### src/rtl/vector_data_mem_responder.sv
// vector_data_mem_responder: MEM-stage data-memory responder serving scalar or I-lane vector loads/stores, one lane per cycle
// Ports: CLK/RST (async, active-low) | req_i, op_type_i (1=vector), we_i (1=store), addr_i, wdata_s_i, wdata_v_i
//        -> busy_o, finished_o (one-cycle done pulse), rdata_s_o, rdata_v_o, error_o
// Option: DATA_MEM_BOUNDS_CHECK_EN makes out-of-range vector requests skip RAM and pulse error_o instead of wrapping.
module vector_data_mem_responder #(
    parameter int I  = 2,
    parameter int L  = 8,
    parameter int AW = 8
) (
    input  logic           CLK,
    input  logic           RST,
    input  logic           req_i,
    input  logic           op_type_i,
    input  logic           we_i,
    input  logic [AW-1:0]  addr_i,
    input  logic [L-1:0]   wdata_s_i,
    input  logic [I*L-1:0] wdata_v_i,
    output logic           busy_o,
    output logic           finished_o,
    output logic [L-1:0]   rdata_s_o,
    output logic [I*L-1:0] rdata_v_o,
    output logic           error_o
);
    localparam int DEPTH = 2**AW;
    localparam int CW = I > 1 ? $clog2(I) : 1;

    typedef enum logic [1:0] {IDLE, ACCESS, DONE} state_t;

    state_t         state;
    logic           op_q, we_q, oob_q;
    logic [AW-1:0]  addr_q;
    logic [L-1:0]   wdata_s_q;
    logic [I*L-1:0] wdata_v_q;
    logic [CW-1:0]  cnt;
    logic [L-1:0]   mem [DEPTH];
    logic [AW-1:0]  a;
    logic [L-1:0]   lane_wd;
    logic           last, oob, mem_we;

    // Lane address wraps naturally through the AW-bit adder.
    assign a       = addr_q + AW'(cnt);
    assign last    = !op_q || cnt == CW'(I - 1);
    assign lane_wd = op_q ? wdata_v_q[cnt*L +: L] : wdata_s_q;
    assign mem_we  = state == ACCESS && we_q && !oob_q;

`ifdef DATA_MEM_BOUNDS_CHECK_EN
    assign oob = op_type_i && ({1'b0, addr_i} + (AW+1)'(I - 1) > (AW+1)'(DEPTH - 1));
`else
    assign oob = 1'b0;
`endif

    // RAM has no reset: contents survive RST.
    always_ff @(posedge CLK)
        if (mem_we) mem[a] <= lane_wd;

    always_ff @(posedge CLK or negedge RST) begin
        if (!RST) begin
            state      <= IDLE;
            busy_o     <= 1'b0;
            finished_o <= 1'b0;
            error_o    <= 1'b0;
            rdata_s_o  <= '0;
            rdata_v_o  <= '0;
            cnt        <= '0;
            op_q       <= 1'b0;
            we_q       <= 1'b0;
            oob_q      <= 1'b0;
            addr_q     <= '0;
            wdata_s_q  <= '0;
            wdata_v_q  <= '0;
        end else begin
            finished_o <= 1'b0;
            error_o    <= 1'b0;
            case (state)
                // DONE accepts a new request too, giving back-to-back service.
                IDLE, DONE: begin
                    busy_o <= req_i;
                    state  <= req_i ? ACCESS : IDLE;
                    if (req_i) begin
                        op_q      <= op_type_i;
                        we_q      <= we_i;
                        oob_q     <= oob;
                        addr_q    <= addr_i;
                        wdata_s_q <= wdata_s_i;
                        wdata_v_q <= wdata_v_i;
                        cnt       <= '0;
                    end
                end
                ACCESS: begin
                    if (!we_q && !oob_q) begin
                        if (op_q) rdata_v_o[cnt*L +: L] <= mem[a];
                        else      rdata_s_o             <= mem[a];
                    end
                    if (last) begin
                        state      <= DONE;
                        busy_o     <= 1'b0;
                        finished_o <= 1'b1;
                        error_o    <= oob_q;
                    end else begin
                        cnt <= cnt + 1'b1;
                    end
                end
                default: state <= IDLE;
            endcase
        end
    end
endmodule

### config.mk
export PLATFORM = ihp-sg13g2
export DESIGN_NAME = vector_data_mem_responder
export DESIGN_NICKNAME = d
export VERILOG_FILES = /design/src/rtl/vector_data_mem_responder.sv
export SDC_FILE = /design/constraint.sdc
export NUM_CORES = 2
export LEC_CHECK = 0
export ABC_CLOCK_PERIOD_IN_PS = 3000
export BUFFER_PORTS_ARGS = -buffer_cell sg13g2_buf_2
export CORE_MARGIN = 24
export CORE_UTILIZATION = 52
export CTS_CLUSTER_DIAMETER = 40
export DETAILED_ROUTE_END_ITERATION = 12
export GPL_TIMING_DRIVEN = 0
export HOLD_SLACK_MARGIN = 0.03
export PLACE_DENSITY = 0.7
export SYNTH_ARGS = -nofsm -noshare
export SYNTH_HDL_FRONTEND = slang
export SYNTH_SLANG_ARGS = --single-unit
### constraint.sdc
create_clock -name CLK -period 3 [get_ports CLK]
set_clock_uncertainty 0.15 [all_clocks]
set_input_delay 0.45 -clock CLK [delete_from_list [all_inputs] [get_ports CLK]]
set_output_delay 0.45 -clock CLK [all_outputs]
set_load 0.05 [all_outputs]
# [Yosys cells after proc, flatten, opt, wreduce, memory -nomap -nowiden]
# Memories as Yosys holds them, arrays and structs flattened.
# Index checks and enable logic that the tools add are counted.
[totals] ff_bits=63 ram_bits=2048 in_bits=37 memories=1 elab_cells=50
[classes] eq_ne=5 muxes=14 reduce_logical=12 shift=3 n_bitwise=1 n_addsub=3
[mem_list] name="mem" words=256 width=8 rd=1 rd_ports_with_merged_regs=0 wr=1 line="35" text="logic [L-1:0] mem [DEPTH];"
[ops] cell="4-bit negator with 34-bit output" count=1
[ops] cell="8-bit by 34-bit variable shift with 16-bit output (first input constant)" count=1
[ops] cell="8-bit by 34-bit indexed part select with 16-bit output" count=1
[ops] cell="16-bit bitwise mux" count=1
[ops] cell="16-bit by 5-bit indexed part select with 8-bit output" count=1
[ops] cell="3-bit AND reduction" count=3
[ops] cell="8-bit by 1-bit adder with 8-bit output" count=1
[ops] cell="1-bit two-way mux" count=8
[ops] cell="8-bit two-way mux" count=1
[ops] cell="2-bit != test (second input constant)" count=3
[ops] cell="1-bit one-hot mux with 2 select lines" count=2
[ops] cell="2-bit one-hot mux with 2 select lines" count=1
[ops] cell="2-bit AND reduction" count=2
[ops] cell="2-bit by 1-bit == test with 1-bit output (second input constant)" count=1
[ops] cell="2-bit == test (second input constant)" count=1
[ops] cell="1-bit logical NOT" count=2
[ops] cell="2-bit logical NOT" count=1
[ops] cell="2-bit two-way mux" count=1
[ops] cell="2-bit nonzero test" count=1
[ops] cell="2-bit OR reduction" count=1
[ops] cell="1-bit adder (second input constant)" count=1
[ops] cell="1-bit logical AND" count=1
[ops] cell="1-bit logical OR" count=1
[ops] cell="1-bit NOT" count=1

# [Logic depth before layout (Yosys ltp)]
[logic_depth] word_depth=4 ltp_mapped=17 depth_no_buf=9

# [Worst setup path after synthesis]
# No wires, ideal clock.
[synth_timing] kind="reg-to-reg" from="register addr_q[0]" to="register rdata_v_o[5]" setup_time_ns=0.129 path_slack_ns=1.044 path_buffers=7 t_arrival_ns=1.678 stages_incl_launch_ff=17 path_cell_list="dfrbpq_1 > buf_8 > buf_16 > and2_2 > buf_8 > mux2_1 > buf_8 > buf_16 > buf_16 > buf_16 > a22oi_1 > o21ai_1 > a22oi_1 > a21oi_1 > or4_1 > nor4_2 > a21oi_2"
[synth_via] elab_chain_len=4
[synth_rtl] item="from (decl)" line="31" text="logic [AW-1:0] addr_q;"
[synth_rtl] item="from (signal assigned)" line="83" text="addr_q <= addr_i;"
[synth_rtl] item="8-bit by 1-bit adder with 8-bit output" line="41" text="assign a = addr_q + AW'(cnt);"
[synth_rtl] item="memory read 256 x 8 bit"
[synth_rtl] item="8-bit by 34-bit indexed part select with 16-bit output" line="91" text="if (op_q) rdata_v_o[cnt*L +: L] <= mem[a];"
[synth_rtl] item="16-bit bitwise mux" line="91"
[synth_rtl] item="to (signal, indexed assignment)" line="91"
[synth_rtl] item="to (decl)" line="21" text="output logic [I*L-1:0] rdata_v_o,"
# Every way passes these cells.
# A chain may end at the register's enable or synchronous reset.

# [Final worst setup path]
[layout_timing] from="register cnt" to="register rdata_v_o[2]"
[layout_via] elab_chain_len=4 word_cells_on_any_way=6 classes_between="2 x add/sub; 2 x shift; 1 x mux; 1 x memory"
[layout_rtl] item="from (decl)" line="34" text="logic [CW-1:0] cnt;"
[layout_rtl] item="from (signal assigned)" line="100" text="cnt <= cnt + 1'b1;"
[layout_rtl] item="8-bit by 1-bit adder with 8-bit output" line="41"
[layout_rtl] item="memory read 256 x 8 bit"
[layout_rtl] item="8-bit by 34-bit indexed part select with 16-bit output" line="91"
[layout_rtl] item="16-bit bitwise mux *" line="91"
# Mark *: on every way between the ends. The rest lies on a longest branch, timed or not.

==> results.json <==
{
  "worstSetupEndpointType": "register",
  "final_common_cell": "dfrbpq_1",
  "numCtsBuffers": 529,
  "layout_common_cells": "2108 x dfrbpq_1, 2048 x tiehi, 1827 x o21ai_1",
  "root_buffer": "buf_16",
  "placed_cells": 13900,
  "leakagePower_nw": 9520,
  "power.density_nw_per_um2": 601,
  "htree_levels": 6,
  "hp-class": "reg2reg",
  "io_pins": 64,
  "fin_hold_ws_ns": 0.130,
  "layoutNonFillerInstCount": 15100,
  "synth-main-ff-cell": "dfrbpq_1",
  "cts_sinks": 2111,
  "irDropWorstVdd_mv": 35.7,
  "drc": 0,
  "die_y_microns": 665,
  "dr.pass1.iters": 13,
  "reg2reg_depth": 13,
  "grt_setup_unrepaired": "yes",
  "synthTopCellsByArea": "dfrbpq_1 52%, mux2_1 11%, o21ai_1 8.4%",
  "critPathLaunch": "cnt",
  "clk_pin_slew_ns": 0.02,
  "rrSetupSlack_ns": -0.31,
  "cpMaxStageDelayCell": "buf_2",
  "n_tap_cell": 0,
  "cts_tree": "built",
  "overflow": 0,
  "worstPathArrival_ns": 3.52,
  "violations": "max-fanout violations, negative setup slack",
  "grt_pass1_vias": 100000,
  "core-area_sq_um": 377000,
  "fin_util": 0.700,
  "start_kind": "register",
  "wl_microns": 1030000,
  "crit_path_cell_trace": "buf_8 > buf_2 > buf_1 > buf_1 > buf_2 > or3_1 > a221oi_1 > or4_1 > a22oi_1 > a21oi_2 > nor4_2 > buf_8 > a21oi_1",
  "reg2reg_to": "rdata_v_o[2]",
  "synth.distinct_cells": 39,
  "synth.top_cell.area_share": 0.523,
  "wl_per_cell_microns": 67.9,
  "clk_latency_ns": 0.50,
  "avgSynthCellArea_sq_um": 18.2,
  "fp-row-count": 162,
  "slew_viol_final": 0,
  "critPathMaxStageDelay_ns": 0.43,
  "hp-start": "mem[13][1]",
  "rr_startpoint": "cnt",
  "grt_pass1_wl_microns": 1260000,
  "period_needed_ns": 3.31,
  "ys_ff_latch": 2111,
  "vias_per_cell": 7.99,
  "final_hold_viol_count": 0,
  "crit_buf_inv": 6,
  "fmax_mhz": 302,
  "hold_end": "mem[13][1]",
  "whs_path_depth": 2,
  "cts_buffer_depth": 4,
  "yosysWarnings": 1,
  "ys_seq_area_frac": 0.523,
  "cp_data_required_time_ns": 3.21,
  "drv_fanout": 17,
  "antenna_found_initial": 37,
  "final_nets": 14700,
  "crit_type": "reg2reg",
  "synth.largest_area_cell": "dfrbpq_1",
  "relSlewSlack": 0.733,
  "final_layout_size_suffix_gt1_frac": 0.183,
  "ant_nets": 0,
  "setup_viol": 194,
  "die_x_microns": 665,
  "first_iter_violations": 22200,
  "gr-usage-all-layers": 0.283,
  "initial_core_util": 0.524,
  "syn_inst": 10900,
  "grt_max_degree": 17,
  "period_share": 1.10,
  "vias": 121000,
  "die_area_sq_um": 442000,
  "timing.max_cap.violations": 0,
  "worstMarginPinSlew_ns": 0.669,
  "areaGrowthSynthToFinish_pct": 33.6,
  "status": "complete, but fails checks",
  "numPortBuffers": 62,
  "place.gp.congestion": 0.750,
  "netlist_area_sq_um": 198000,
  "path_max_fanout": 8,
  "critPathTopFamily": "buffers and inverters",
  "hpwlAfterDp_microns": 786000,
  "fin_ws_ns": -0.308
}
stage by stage:
stage	cell area [sq um]	TNS, ns	power [mW]	setup slack, ns
2_1_floorplan	213000	0	66.3	1.04
3_3_place_gp	213000	-23.04	92.1	-0.879
3_5_place_dp	220000	-3014.56	101	-3.86
4_1_cts	259000	-6.09	148	-0.218
5_1_grt	264000	-3.77	155	-0.189
6_report	264000	-15.59	159	-0.308
worst max-delay path by stage:
stage | end | slack, ns | cells after the start
5_1_grt | rdata_v_o[12] | -0.19 | 18
3_3_place_gp | rdata_v_o[6] | -0.88 | 13
4_1_cts | rdata_v_o[13] | -0.22 | 20
2_1_floorplan | rdata_v_o[5] | 1.04 | 16
3_5_place_dp | rdata_v_o[7] | -3.86 | 19
6_report | rdata_v_o[2] | -0.31 | 13
power breakdown:
| part | internal (mW) | total [mW] | switching [mW] |
|---|---|---|---|
| Clock | 29.3 | 41.8 | 12.5 |
| Combinational | 21.2 | 71.0 | 49.8 |
| Sequential | 44.1 | 46.1 | 1.96 |
area by class of cell:
| class | instances | area [sq um] |
|---|---|---|
| Clock inverter | 229 | 1680 |
| Antenna cell | 93 | 506 |
| Fill cell | 16100 | 113000 |
| Buffer | 1235 | 19700 |
| Multi-Input combinational cell | 7489 | 78600 |
| Clock buffer | 643 | 27200 |
| Sequential cell | 2111 | 103000 |
| Timing Repair Buffer | 1235 | 18000 |
| Tie cell | 2049 | 14900 |
| Inverter | 40 | 220 |
routing by layer:
layer	GRT usage	vias up	wire length (microns)	share of wire
Metal5	0.0504	-	89200	0.087
Metal4	0.178	5586	237000	0.23
Metal3	0.419	14600	381000	0.37
Metal2	0.505	55300	319000	0.31
Metal1	-	45500	-	-
kinds of logic after synthesis:
kind of cell	synth area share
mux	0.108
xor+xnor	0.000367
other cells	0.0000734
flops	0.523
buf+inv	0.0831
compound gates	0.142
simple gates	0.143
registers in the layout (all words and copies together), names as in the netlist, 2 cells and up:
name and cells:
rdata_v_o 16, mem 2048, addr_q 8, rdata_s_o 8, state 2, wdata_v_q 16, wdata_s_q 8
synthesized netlist by cell type, types with 144 or more instances:
library cell and n:
a21oi_1 451, dfrbpq_1 2111, nand3_1 191, o21ai_1 1827
mux2_1 1181, buf_4 470, or2_1 271, buf_2 379
buf_8 163, buf_1 221, or3_1 147, nand2b_1 417
nor2_1 428, and2_1 144, a22oi_1 420, a221oi_1 176
nand2_1 1660
worst reg2reg max path, delay by kind of cell, from the launching register on:
kind / cells / stage delay [ns]
DFF: 1 / 0.20
AOI/OAI and AO/OA: 4 / 0.65
buffers and inverters: 6 / 1.48
and+or+nand+nor: 3 / 0.70
timing repair:
item,4_1_cts,5_1_grt
hold buffers,35,0
gates resized for setup,1495,424
pin swaps,141,181
setup endpoints to repair,2076,1149
endpoints found under the hold margin,35,0
setup buffers,111,141
Power figures use the tool's default switching activity.
